### src/rtl/uc_pkg.sv
// Shared encodings for the stack-machine control unit and its ALU: states,
// opcodes and instruction field positions.
package uc_pkg;

  typedef enum logic [3:0] {
    IDLE     = 4'd0,
    FETCH    = 4'd1,
    WAIT_MEM = 4'd2,
    DECODE   = 4'd3,
    IMM      = 4'd4,
    PUSH     = 4'd5,
    LOAD_B   = 4'd6,
    POP_B    = 4'd7,
    LOAD_A   = 4'd8,
    POP_A    = 4'd9,
    EXEC     = 4'd10,
    WRITE    = 4'd11,
    POP      = 4'd12,
    HALT     = 4'd13,
    ERROR    = 4'd14
  } state_t;

  localparam int INSTR_W = 16;
  localparam int OPC_MSB = 15;
  localparam int OPC_LSB = 11;
  localparam int OPC_W   = OPC_MSB - OPC_LSB + 1;

  localparam logic [OPC_W-1:0] OP_ADD  = 5'b00000;
  localparam logic [OPC_W-1:0] OP_SUB  = 5'b00001;
  localparam logic [OPC_W-1:0] OP_MUL  = 5'b00010;
  localparam logic [OPC_W-1:0] OP_DIV  = 5'b00011;
  localparam logic [OPC_W-1:0] OP_AND  = 5'b00100;
  localparam logic [OPC_W-1:0] OP_NAND = 5'b00101;
  localparam logic [OPC_W-1:0] OP_OR   = 5'b00110;
  localparam logic [OPC_W-1:0] OP_XOR  = 5'b00111;
  localparam logic [OPC_W-1:0] OP_PUSH = 5'b01000;
  localparam logic [OPC_W-1:0] OP_POP  = 5'b01001;
  localparam logic [OPC_W-1:0] OP_NOP  = 5'b11110;
  localparam logic [OPC_W-1:0] OP_HALT = 5'b11111;

  // The eight ALU operations occupy the codes 00000..00111.
  function automatic logic is_alu(input logic [OPC_W-1:0] op);
    return (op[4:3] == 2'b00);
  endfunction

endpackage

### src/rtl/unidade_controle.sv
// Control unit for a 16-bit stack machine: fetches from a synchronous ROM,
// sequences the stack/temp-register datapath and tracks stack depth.
module unidade_controle
  import uc_pkg::*;
#(
  parameter int STACK_DEPTH = 16,
  parameter int PC_W        = 8
) (
  input  logic               clk,
  input  logic               reset,
  input  logic               run,
  output logic [PC_W-1:0]    pc_addr,
  input  logic [15:0]        instr_in,
  output logic [15:0]        din_UC,
  output logic [4:0]         opcode,
  output logic               wren,
  output logic               controle_pilha,
  output logic               load_temp1,
  output logic               load_temp2,
  output logic               clk_pilha,
  output logic               clk_temp1,
  output logic               clk_temp2,
  output logic               busy,
  output logic               halted,
  output logic               error
);

  localparam int DEPTH_W = $clog2(STACK_DEPTH + 1);
  localparam logic [DEPTH_W-1:0] DEPTH_FULL = DEPTH_W'(STACK_DEPTH);
  localparam logic [DEPTH_W-1:0] DEPTH_ONE  = DEPTH_W'(1);
  localparam logic [DEPTH_W-1:0] DEPTH_TWO  = DEPTH_W'(2);

  state_t              state, state_nx;
  logic                imm_phase, imm_phase_nx;
  logic [PC_W-1:0]     pc, pc_nx;
  logic [DEPTH_W-1:0]  depth, depth_nx;
  logic [OPC_W-1:0]    instr_op;

  logic [15:0]         din_nx;
  logic [4:0]          opcode_nx;
  logic wren_nx, cp_nx, lt1_nx, lt2_nx, pil_nx, t1_nx, t2_nx;
  logic busy_nx, halted_nx, error_nx;

  assign instr_op = instr_in[OPC_MSB:OPC_LSB];
  assign pc_addr  = pc;

  always_comb begin
    state_nx     = state;
    imm_phase_nx = 1'b0;
    pc_nx        = pc;
    depth_nx     = depth;
    unique case (state)
      IDLE:     if (run) state_nx = FETCH;
      FETCH:    state_nx = WAIT_MEM;
      WAIT_MEM: state_nx = DECODE;
      DECODE: begin
        pc_nx = pc + PC_W'(1);
        if (is_alu(instr_op)) begin
          state_nx = (depth < DEPTH_TWO) ? ERROR : LOAD_B;
        end else begin
          unique case (instr_op)
            OP_PUSH: state_nx = (depth == DEPTH_FULL) ? ERROR : IMM;
            OP_POP:  state_nx = (depth == '0) ? ERROR : POP;
            OP_NOP:  state_nx = FETCH;
            OP_HALT: state_nx = HALT;
            default: state_nx = ERROR;
          endcase
        end
      end
      // First IMM cycle presents the immediate address, second sees the ROM data.
      IMM: begin
        if (!imm_phase) begin
          imm_phase_nx = 1'b1;
        end else begin
          state_nx = PUSH;
          pc_nx    = pc + PC_W'(1);
        end
      end
      PUSH: begin
        depth_nx = depth + DEPTH_ONE;
        state_nx = FETCH;
      end
      LOAD_B: state_nx = POP_B;
      POP_B: begin
        depth_nx = depth - DEPTH_ONE;
        state_nx = LOAD_A;
      end
      LOAD_A: state_nx = POP_A;
      POP_A: begin
        depth_nx = depth - DEPTH_ONE;
        state_nx = EXEC;
      end
      EXEC:  state_nx = WRITE;
      WRITE: begin
        depth_nx = depth + DEPTH_ONE;
        state_nx = FETCH;
      end
      POP: begin
        depth_nx = depth - DEPTH_ONE;
        state_nx = FETCH;
      end
      HALT:    state_nx = HALT;
      ERROR:   state_nx = ERROR;
      default: state_nx = ERROR;
    endcase
  end

  // Outputs are decoded from the next state and registered, so each strobe
  // is high for exactly the cycle spent in its state.
  always_comb begin
    din_nx    = din_UC;
    opcode_nx = opcode;
    if (state == IMM && state_nx == PUSH)      din_nx    = instr_in;
    if (state == DECODE && state_nx == LOAD_B) opcode_nx = instr_op;
    wren_nx   = (state_nx == PUSH) || (state_nx == WRITE);
    cp_nx     = (state_nx == WRITE);
    lt2_nx    = (state_nx == LOAD_B);
    t2_nx     = (state_nx == LOAD_B);
    lt1_nx    = (state_nx == LOAD_A);
    t1_nx     = (state_nx == LOAD_A);
    pil_nx    = (state_nx == PUSH) || (state_nx == POP_B) || (state_nx == POP_A) ||
                (state_nx == WRITE) || (state_nx == POP);
    busy_nx   = !((state_nx == IDLE) || (state_nx == HALT) || (state_nx == ERROR));
    halted_nx = (state_nx == HALT);
    error_nx  = (state_nx == ERROR);
  end

  always_ff @(posedge clk or negedge reset) begin
    if (!reset) begin
      state          <= IDLE;
      imm_phase      <= 1'b0;
      pc             <= '0;
      depth          <= '0;
      din_UC         <= '0;
      opcode         <= '0;
      wren           <= 1'b0;
      controle_pilha <= 1'b0;
      load_temp1     <= 1'b0;
      load_temp2     <= 1'b0;
      clk_pilha      <= 1'b0;
      clk_temp1      <= 1'b0;
      clk_temp2      <= 1'b0;
      busy           <= 1'b0;
      halted         <= 1'b0;
      error          <= 1'b0;
    end else begin
      state          <= state_nx;
      imm_phase      <= imm_phase_nx;
      pc             <= pc_nx;
      depth          <= depth_nx;
      din_UC         <= din_nx;
      opcode         <= opcode_nx;
      wren           <= wren_nx;
      controle_pilha <= cp_nx;
      load_temp1     <= lt1_nx;
      load_temp2     <= lt2_nx;
      clk_pilha      <= pil_nx;
      clk_temp1      <= t1_nx;
      clk_temp2      <= t2_nx;
      busy           <= busy_nx;
      halted         <= halted_nx;
      error          <= error_nx;
    end
  end

endmodule

### config.mk
export PLATFORM = ihp-sg13g2
export DESIGN_NAME = unidade_controle
export DESIGN_NICKNAME = d
export VERILOG_FILES = /design/src/rtl/uc_pkg.sv /design/src/rtl/unidade_controle.sv
export SDC_FILE = /design/constraint.sdc
export NUM_CORES = 1
export LEC_CHECK = 0
export BUFFER_PORTS_ARGS = -buffer_cell sg13g2_buf_2
export CORE_ASPECT_RATIO = 1.5
export CORE_UTILIZATION = 48
export CTS_CLUSTER_DIAMETER = 30
export CTS_CLUSTER_SIZE = 5
export DETAILED_ROUTE_END_ITERATION = 10
export MAX_ROUTING_LAYER = Metal4
export PLACE_DENSITY_LB_ADDON = 0.3
export SYNTH_ARGS = -nofsm -noshare
export SYNTH_HDL_FRONTEND = slang
export SYNTH_SLANG_ARGS = --single-unit
### constraint.sdc
create_clock -name clk -period 1.2 [get_ports clk]
set_input_delay 0.24 -clock clk [delete_from_list [all_inputs] [get_ports clk]]
set_output_delay 0.24 -clock clk [all_outputs]
set_load 0.01 [all_outputs]
### ihp-sg13g2_excerpts/config.mk
# Some lines of ihp-sg13g2/config.mk
# A value set with ?= is a default, which the design's own settings replace.
export DONT_USE_CELLS += \
sg13g2_lgcp_1 \
sg13g2_sighold \
sg13g2_slgcp_1 \
sg13g2_dfrbp_2
export IO_PLACER_V ?= Metal2
export IO_PLACER_H ?= Metal3
export CORE_MARGIN ?= 17.5
export PLACE_DENSITY ?= 0.65
export MIN_ROUTING_LAYER    ?= Metal2
export MAX_ROUTING_LAYER    ?= Metal5
### ihp-sg13g2_excerpts/tech.lef
# Some lines of ihp-sg13g2/lef/sg13g2_tech.lef
LAYER Metal2
  TYPE ROUTING ;
  DIRECTION VERTICAL ;
  PITCH 0.48 ;
  WIDTH 0.20 ;
END Metal2
LAYER Metal3
  TYPE ROUTING ;
  DIRECTION HORIZONTAL ;
  PITCH 0.42 ;
  WIDTH 0.20 ;
END Metal3
LAYER Metal4
  TYPE ROUTING ;
  DIRECTION VERTICAL ;
  PITCH 0.48 ;
  WIDTH 0.20 ;
END Metal4
LAYER Metal5
  TYPE ROUTING ;
  DIRECTION HORIZONTAL ;
  PITCH 0.42 ;
  WIDTH 0.20 ;
END Metal5
# Some lines of ihp-sg13g2/lef/sg13g2_stdcell.lef
SITE CoreSite
  CLASS CORE ;
  SIZE 0.48 BY 3.78 ;
END CoreSite
### ihp-sg13g2_excerpts/setRC.tcl
# Some lines of ihp-sg13g2/setRC.tcl
# kohm/um and pF/um, for estimates until the routed wires are extracted.
set_layer_rc -layer Metal2 -resistance 2.53519E-03 -capacitance 1.69121E-04
set_layer_rc -layer Metal3 -resistance 1.54329E-03 -capacitance 1.82832E-04
set_layer_rc -layer Metal4 -resistance 6.31424E-04 -capacitance 1.66454E-04
set_layer_rc -layer Metal5 -resistance 6.84051E-04 -capacitance 8.57431E-05
set_wire_rc -signal -resistance 2.07259E-03 -capacitance 1.73072E-04
set_wire_rc -clock -resistance 2.48603E-03 -capacitance 1.44812E-04
### ihp-sg13g2_excerpts/cells.lib
/* An excerpt, not the whole library; the values are those that the flow read. It holds, for a
   selection of cell families, the type with the most total area after synthesis of run 1. Some
   cells of the worst setup path after synthesis of run 1 are included. Delay tables are given for
   some arcs of that path, cut to the rows and columns near its slews and loads. Of an arc's
   conditions, only those that set its delay on the path are kept. Other cells, attributes and
   tables are omitted. */
/* ihp-sg13g2/lib/sg13g2_stdcell_typ_1p20V_25C.lib */
library (sg13g2_stdcell_typ_1p20V_25C) {
  delay_model : table_lookup;
  capacitive_load_unit (1,pf);
  leakage_power_unit : "1pW";
  time_unit : "1ns";
  voltage_unit : "1V";
  nom_temperature : 25;
  nom_voltage : 1.2;
  operating_conditions (sg13g2_stdcell_typ_1p20V_25C) {
    process : 1;
    temperature : 25;
    voltage : 1.2;
  }
  lu_table_template (TIMING_DELAY_7x7ds1) {
    variable_1 : input_net_transition;
    variable_2 : total_output_net_capacitance;
  }
  cell (sg13g2_a221oi_1) {
    area : 14.5152;
    pin (Y) {
      direction : "output";
      function : "!((A1*A2)+(B1*B2)+C1)";
      timing () {
        related_pin : "A2";
        timing_sense : negative_unate;
        timing_type : combinational;
        when : "(A1 * B1 * !B2 * !C1)";
        cell_rise (TIMING_DELAY_7x7ds1) {
          index_1 ("0.0186, 0.0966");
          index_2 ("0.001, 0.0234");
          values ( \
            "0.118621, 0.318279", \
            "0.148888, 0.349803" \
          );
        }
      }
    }
    pin (A1) {
      direction : "input";
      capacitance : 0.00296655;
    }
    pin (A2) {
      direction : "input";
      capacitance : 0.00300247;
    }
    pin (B1) {
      direction : "input";
      capacitance : 0.00292453;
    }
    pin (B2) {
      direction : "input";
      capacitance : 0.00302059;
    }
    pin (C1) {
      direction : "input";
      capacitance : 0.0028559;
    }
  }
  cell (sg13g2_and2_2) {
    area : 10.8864;
    pin (X) {
      direction : "output";
      function : "(A*B)";
      timing () {
        related_pin : "B";
        timing_sense : positive_unate;
        timing_type : combinational;
        cell_fall (TIMING_DELAY_7x7ds1) {
          index_1 ("0.0186, 0.0966");
          index_2 ("0.001, 0.0468");
          values ( \
            "0.074497, 0.139171", \
            "0.114146, 0.179688" \
          );
        }
      }
    }
    pin (A) {
      direction : "input";
      capacitance : 0.00253864;
    }
    pin (B) {
      direction : "input";
      capacitance : 0.00255322;
    }
  }
  cell (sg13g2_buf_16) {
    area : 45.36;
    pin (X) {
      direction : "output";
      function : "A";
      timing () {
        related_pin : "A";
        timing_sense : positive_unate;
        timing_type : combinational;
        cell_fall (TIMING_DELAY_7x7ds1) {
          index_1 ("0.0186, 0.0966, 0.174");
          index_2 ("0.001, 0.3744");
          values ( \
            "0.0631229, 0.12956", \
            "0.100157, 0.167888", \
            "0.124746, 0.194519" \
          );
        }
      }
    }
    pin (A) {
      direction : "input";
      capacitance : 0.0170499;
    }
  }
  cell (sg13g2_dfrbpq_1) {
    area : 48.9888;
    cell_leakage_power : 510.516;
    pin (Q) {
      direction : "output";
      function : "IQ";
      timing () {
        related_pin : "CLK";
        timing_sense : non_unate;
        timing_type : rising_edge;
        cell_fall (TIMING_DELAY_7x7ds1) {
          index_1 ("0.0186, 0.0966");
          index_2 ("0.001, 0.0234");
          values ( \
            "0.154285, 0.209118", \
            "0.191894, 0.246853" \
          );
        }
      }
    }
    pin (CLK) {
      direction : "input";
      capacitance : 0.00276968;
    }
    pin (D) {
      direction : "input";
      capacitance : 0.00141962;
    }
    pin (RESET_B) {
      direction : "input";
      capacitance : 0.00508666;
    }
    ff (IQ,IQN) {
      clear : "RESET_B'";
      clocked_on : "CLK";
      next_state : "D";
    }
  }
  cell (sg13g2_mux2_1) {
    area : 18.144;
    cell_leakage_power : 246.339;
    pin (X) {
      direction : "output";
      function : "(!S*A0)+(S*A1)";
    }
    pin (A0) {
      direction : "input";
      capacitance : 0.00278055;
    }
    pin (A1) {
      direction : "input";
      capacitance : 0.00288461;
    }
    pin (S) {
      direction : "input";
      capacitance : 0.00505031;
    }
  }
  cell (sg13g2_nand3_1) {
    area : 9.072;
    pin (Y) {
      direction : "output";
      function : "!(A*B*C)";
      timing () {
        related_pin : "C";
        timing_sense : negative_unate;
        timing_type : combinational;
        cell_fall (TIMING_DELAY_7x7ds1) {
          index_1 ("0.0186, 0.0966");
          index_2 ("0.001, 0.0234");
          values ( \
            "0.0571511, 0.192513", \
            "0.0828929, 0.223763" \
          );
        }
      }
    }
    pin (A) {
      direction : "input";
      capacitance : 0.00287977;
    }
    pin (B) {
      direction : "input";
      capacitance : 0.00300949;
    }
    pin (C) {
      direction : "input";
      capacitance : 0.00297917;
    }
  }
  cell (sg13g2_xnor2_1) {
    area : 14.5152;
    cell_leakage_power : 194.767;
    pin (Y) {
      direction : "output";
      function : "!(A^B)";
    }
    pin (A) {
      direction : "input";
      capacitance : 0.00562179;
    }
    pin (B) {
      direction : "input";
      capacitance : 0.00508831;
    }
  }
}
Use of the excerpt's cells after synthesis of run 1
instances and area
  cell type         number  area (um^2)
  dfrbpq_1          47      2302.5
  mux2_1            20      362.9
  xnor2_1           8       116.1
  nand3_1           11      99.8
  buf_16            1       45.4
  a221oi_1          3       43.5
  and2_2            1       10.9
  other types (22)  99      928.8
  total             190     3909.9

Slew, load and delay along the worst setup path after synthesis of run 1
Ideal clock, no wire load.

start of the path
  path type = register to register
  launch clock arrival = 0.0000 ns

arcs
  cell type  arc       edges         input slew (ns)  load capacitance (pF)  cell delay (ns)
  dfrbpq_1   CLK -> Q  rise -> fall  0.0000           0.0168                 0.1839
  buf_16     A -> X    fall -> fall  0.0597           0.0282                 0.0875
  and2_2     B -> X    fall -> fall  0.0227           0.0140                 0.0950
  nand2_2    B -> Y    fall -> rise  0.0382           0.0031                 0.0339
  nand3_1    C -> Y    rise -> fall  0.0236           0.0030                 0.0706
  a221oi_1   A2 -> Y   fall -> rise  0.0588           0.0190                 0.2952
  nand3_1    B -> Y    rise -> fall  0.3026           0.0036                 0.1364
  buf_4      A -> X    fall -> fall  0.0908           0.0228                 0.1124
  mux2_1     S -> X    fall -> rise  0.0344           0.0014                 0.1236

end of the path
  arrival time = 1.1386 ns
  data required time = 1.0818 ns
  slack = -0.0568 ns

==> flow_summary.json, run 1 <==
{
  "skew_ns": 0.00666,
  "grt.overflow.total": 0,
  "cts_max_level": 3,
  "vias_per_cell": 5.50,
  "clk_pin_slew_ns": 0.05,
  "grt_max_degree": 9,
  "fin_ws_ns": -0.0294,
  "rsz0062_at_grt": "true",
  "routabilityCongestion": 0.651,
  "drt_iter0_markers": 111,
  "tightest_slew_ns": 0.250,
  "yosysTopAreaCellShare": 0.589,
  "syn-num-nets": 209,
  "instances_no_fill": 315,
  "powerDensity_mw_per_mm2": 1060,
  "syn2layout_area_growth_pct": 29.0,
  "ys.flop_type": "dfrbpq_1",
  "syn_area_mm2": 0.00391,
  "ys_seq_area_frac": 0.589,
  "synth_top_area_cell": "dfrbpq_1",
  "antenna_left": 0,
  "die_area_mm2": 0.0158,
  "max_slew_margin": 0.900,
  "p_sw_frac": 0.261,
  "syn_avg_cell_area_um2": 20.6,
  "cp_cell_sequence": "and2_2 -> nand2_2 -> nand3_1 -> a221oi_1 -> nand3_1 -> buf_4 -> mux2_1",
  "drv_slew": 0,
  "drv_cap": 0,
  "grt_pass1_vias": 1760,
  "hold_class": "in -> reg",
  "nWellTaps": 0,
  "metal2Wirelength_um": 4120,
  "insertion_delay_ns": 0.23,
  "rrSetupSlack_ns": -0.03,
  "clockPowerShare": 0.124,
  "antenna_cells": 0,
  "layout_commonest_cell": "buf_2",
  "cts_tree": "built",
  "p_leak_nw": 202,
  "cts_root_buffer": "buf_4",
  "fin_crit_sh": 1.02,
  "drive_gt1_frac": 0.302,
  "setup_viol": 4,
  "cp_slowest_cell": "a221oi_1",
  "crit_path_end_kind": "flop",
  "drv_fanout": 0,
  "grt_pass1_wl_um": 11200,
  "crit_fanout": 7,
  "antenna_found_initial": 0,
  "row_count": 28,
  "p_comb_frac": 0.329,
  "hold_violations": 0,
  "critical_path_class": "reg -> reg",
  "power.net_switching_mw": 1.39,
  "cp_common_cell": "nand3_1",
  "numCtsBuffers": 9,
  "internal_power_mw": 3.95,
  "chipHeight_um": 146,
  "start_util": 0.506,
  "wl_metal4_um": 274,
  "synth_cell_types": 29,
  "dpl.hpwl_um": 5590,
  "run_status": "complete, but fails checks",
  "coreArea_mm2": 0.00772,
  "ys_warn_count": 1,
  "synth_seq_cells": 47,
  "io_buffers": 57,
  "final_cell_mix": "buf_2 (61), buf_1 (57), dfrbpq_1 (40)",
  "cp-start-kind": "flop",
  "fmax_mhz": 813,
  "cts.sinks": 47,
  "crit_required_ns": 1.31,
  "via_count": 1734,
  "violations": "setup timing",
  "drc_errors": 0,
  "critPathArrivalTime_ns": 1.34,
  "wl_per_cell_um": 22.6,
  "period_needed_ns": 1.23,
  "io_pins": 58,
  "peakVddDrop_uv": 8300,
  "synth_area_leaders": "dfrbpq_1 (59%), mux2_1 (9.3%), xnor2_1 (3.0%), xor2_1 (3.0%), nand3_1 (2.6%)",
  "drt_pass1_iterations": 4,
  "wl_metal3_um": 2720,
  "post-place-ws_ns": -0.122,
  "final_nets": 329,
  "seq_power_share": 0.547,
  "postRouteWirelength_um": 7120,
  "cts.path.max_buffers": 2,
  "syn_inst": 190,
  "dp.cells": 286,
  "cpPeakStageDelay_ns": 0.26,
  "die_width_um": 109,
  "grt_usage": 0.0881
}
[routing by layer]
metal	track usage	vias to the layer above	part of all wire
Metal4	0	0	0.038
Metal5	-	-	0
Metal3	0.0858	34	0.38
Metal2	0.179	760	0.58
Metal1	-	940	-
[power by group through the flow]
stage	combinational, mW	sequential (mW)	clock [mW]
after floorplan	0.925	2.97	0
after global placement	1.49	2.94	0
after detailed placement	1.51	2.94	0
after CTS	1.59	2.92	0.681
after global routing	1.94	2.96	0.741
final	1.76	2.92	0.664
[cell families (layout without fill, tap and decap cells)]
family | Yosys count | count (layout) | synth area share
muxes | 20 | 20 | 0.0928
and+or+nand+nor | 67 | 67 | 0.156
buffers and inverters | 16 | 141 | 0.0399
xor gates and xnor gates | 16 | 16 | 0.0594
DFF | 47 | 47 | 0.589
AOI/OAI and AO/OA | 24 | 24 | 0.0626
[worst max-delay path: cells and delay by family (launching register included)]
kind,cells,cell delay (ns)
simple gates,4,0.39
compound gates,1,0.26
flops,1,0.21
mux,1,0.13
buf+inv,1,0.12
[repair_timing]
action / 4_1_cts / 5_1_grt
cloned: 0 / 0
hold buffers: 0 / 0
setup buffers: 5 / 8
gates resized for setup: 8 / 12
pin swaps: 6 / 14
setup endpoints to repair: 14 / 18
[registers in the layout, summed over array words and instances (netlist names)]
signal / flops
din_UC: 16
busy: 1
wren: 1
halted: 1
depth: 5
error: 1
opcode: 5
clk_temp1: 1
clk_temp2: 1
controle_pilha: 1
imm_phase: 1
pc_addr: 8
clk_pilha: 1
state: 4
[synth_stat cells (all sizes together), types with 3 or more instances]
master / count
and3: 3
nor2: 11
nor2b: 5
inv: 7
xor2: 8
xnor2: 8
o21ai: 7
a221oi: 3
nor3: 5
nand2b: 5
and2: 5
buf: 9
a22oi: 4
mux2: 20
dfrbpq: 47
a21oi: 9
nand3: 11
nand2: 13
nand4: 3
[area by class of cell]
class                   instances  area [um^2]
fillers                       373         2680
flip-flops and latches         47         2320
multi-input cells             127         1490
repair buffers                118         1020
clock buffers                  15          174
inverters                       7         39.9
clock inverters                 1         5.44
[final timing paths]
path | startpoint | endpoint | cells after the start
worst max register to register | state[1] | opcode[2] | 7
worst max-delay path | state[1] | opcode[2] | 7
worst min-delay path | instr_in[7] | din_UC[7] | 2
worst min register to register | opcode[3] | opcode[3] | 1
min in group asynchronous | reset | depth[2] | 2
max in group asynchronous | reset | din_UC[5] | 2
[per-stage QoR]
| stage | utilization | power, mW | hold slack [ns] | TNS [ns] | cell area, um^2 |
|---|---|---|---|---|---|
| 2_1_floorplan | - | 3.89 | 0.265 | -0.0520 | 3920 |
| 3_3_place_gp | 0.608 | 4.43 | 0.265 | -0.459 | 4690 |
| 3_5_place_dp | 0.608 | 4.46 | 0.266 | -0.858 | 4690 |
| 4_1_cts | 0.640 | 5.20 | 0.198 | -0.0525 | 4940 |
| 5_1_grt | 0.653 | 5.63 | 0.177 | -0.759 | 5040 |
| 6_report | 0.653 | 5.34 | 0.204 | -0.0700 | 5040 |
Note: power is estimated with default switching activity, not from simulation.
==> run 2: changes to the inputs <==
--- a/config.mk
+++ b/config.mk
@@ -5,14 +5,14 @@
 export SDC_FILE = /design/constraint.sdc
 export NUM_CORES = 1
 export LEC_CHECK = 0
-export BUFFER_PORTS_ARGS = -buffer_cell sg13g2_buf_2
+export BUFFER_PORTS_ARGS = -buffer_cell sg13g2_buf_1
 export CORE_ASPECT_RATIO = 1.5
 export CORE_UTILIZATION = 48
 export CTS_CLUSTER_DIAMETER = 30
 export CTS_CLUSTER_SIZE = 5
 export DETAILED_ROUTE_END_ITERATION = 10
 export MAX_ROUTING_LAYER = Metal4
-export PLACE_DENSITY_LB_ADDON = 0.3
+export PLACE_DENSITY_LB_ADDON = 0.12
 export SYNTH_ARGS = -nofsm -noshare
 export SYNTH_HDL_FRONTEND = slang
 export SYNTH_SLANG_ARGS = --single-unit
==> run 2 against run 1 <==
Compared with the run above: the flow still finishes with violations (setup timing); final area rose by 1.2%; wire length rose by 0.13%; setup slack improved by 0.012 ns; sequential share of layout area fell by 0.54 points; combinational power barely moved; worst hold slack got worse by 0.0044 ns; clock skew rose by 0.00085 ns; largest cell class unchanged.
==> flow_summary.json, run 2 (synthesized netlist as in run 1, its figures left out) <==
{
  "fin_ws_ns": -0.0177,
  "vias_per_cell": 5.36,
  "period_needed_ns": 1.22,
  "antenna_cells": 0,
  "instances_no_fill": 326,
  "drt_iter0_markers": 123,
  "tightest_slew_ns": 0.261,
  "skew_ns": 0.00751,
  "syn2layout_area_growth_pct": 30.5,
  "antenna_found_initial": 0,
  "cts_max_level": 3,
  "crit_path_end_kind": "flop",
  "grt_max_degree": 9,
  "clk_pin_slew_ns": 0.05,
  "nWellTaps": 0,
  "setup_viol": 4,
  "rsz0062_at_grt": "true",
  "row_count": 28,
  "run_status": "complete, but fails checks",
  "cp-start-kind": "flop",
  "grt.overflow.total": 0,
  "fmax_mhz": 821,
  "insertion_delay_ns": 0.22,
  "final_nets": 340,
  "cts.sinks": 47,
  "dpl_cell_area_mm2": 0.00475,
  "crit_fanout": 6,
  "violations": "setup timing",
  "drt_pass1_iterations": 4,
  "hold_ws_ns": 0.199,
  "hold_violations": 0,
  "io_buffers": 57,
  "grt_usage": 0.0916,
  "io_pins": 58,
  "top_register": "din_UC",
  "hold_class": "in -> reg",
  "drc_errors": 0,
  "rrSetupSlack_ns": -0.02,
  "antenna_left": 0,
  "holdBufCountCts": 0,
  "post-place-ws_ns": -0.125,
  "max_slew_margin": 0.896,
  "stdcell_area_mm2": 0.00510,
  "dp.cells": 295,
  "postRouteWirelength_um": 7130,
  "dpl.hpwl_um": 5600,
  "utilization": 0.661,
  "die_width_um": 109,
  "critPathArrivalTime_ns": 1.33,
  "critical_path_class": "reg -> reg",
  "cts.path.max_buffers": 2,
  "drive_gt1_frac": 0.141,
  "cts_root_buffer": "buf_4",
  "start_util": 0.506,
  "coreArea_mm2": 0.00772,
  "peakVddDrop_uv": 6160,
  "layout_commonest_cell": "buf_1",
  "routabilityCongestion": 0.649,
  "grt_pass1_wl_um": 11500,
  "fin_crit_sh": 1.01,
  "grt_pass1_vias": 1805,
  "drv_cap": 0,
  "powerDensity_mw_per_mm2": 1050,
  "p_leak_nw": 191,
  "via_count": 1748,
  "crit_required_ns": 1.31,
  "drv_fanout": 0,
  "cts_tree": "built",
  "wl_per_cell_um": 21.9,
  "numCtsBuffers": 9,
  "chipHeight_um": 146,
  "final_cell_mix": "buf_1 (118), dfrbpq_1 (40), mux2_1 (20)",
  "die_area_mm2": 0.0158,
  "largest_reg_flops": 16,
  "drv_slew": 0
}
## run 2: cell count changes in the layout (fill, tap and decap cells not counted), moves of 2 or more
cell / previous run / this run
buf_1: 57 / 118
buf_2: 61 / 9
buf_8: 1 / 6
buf_4: 14 / 11
nor2b_1: 5 / 3
nor2b_2: 0 / 2
## run 2: where the power goes
group	internal (mW)	switching (mW)
clock network	0.334	0.333
registers	2.72	0.194
logic	0.898	0.896
## run 2: path summary, 6_finish.rpt
check | startpoint | end | depth (start not counted)
hold reg to reg | opcode[3] | opcode[3] | 1
max in group asynchronous | reset | opcode[1] | 3
setup / recovery | state[1] | opcode[1] | 7
hold / removal | instr_in[9] | din_UC[9] | 2
min in group asynchronous | reset | state[2] | 1
setup reg to reg | state[1] | opcode[1] | 7
## run 2: routing by layer
| layer | wire length [um] | GRT usage |
|---|---|---|
| Metal5 | 0 | - |
| Metal4 | 143 | 0 |
| Metal3 | 2640 | 0.0867 |
| Metal2 | 4350 | 0.190 |
## run 2: critical path, cell delays in order, from the launching register on
cell and delay (ns):
dfrbpq_2 0.20, buf_8 0.08, o21ai_1 0.12, a21oi_2 0.10
a221oi_1 0.19, nand3_1 0.18, buf_8 0.12, mux2_1 0.12
## run 2: metrics by stage
stage | total power, mW | setup TNS (ns)
final | 5.37 | -0.0603
after global routing | 5.70 | -0.968
after CTS | 5.29 | -0.00465
after detailed placement | 4.52 | -0.946
after global placement | 4.50 | -0.840
after floorplan | 3.89 | -0.0520
## run 2: layout make-up
type | instances | area, um^2
fill | 393 | 2620
sequential | 47 | 2320
multi-input combinational | 127 | 1500
timing repair buffer | 129 | 1070
clock buffer | 15 | 174
inverter | 7 | 38.1
clock inverter | 1 | 5.44
## run 2: repair_timing
action | CTS | global route
setup buffers | 10 | 5
setup endpoints to repair | 12 | 20
hold endpoints to repair | 0 | 0
pin swaps | 12 | 11
resized for setup | 8 | 13
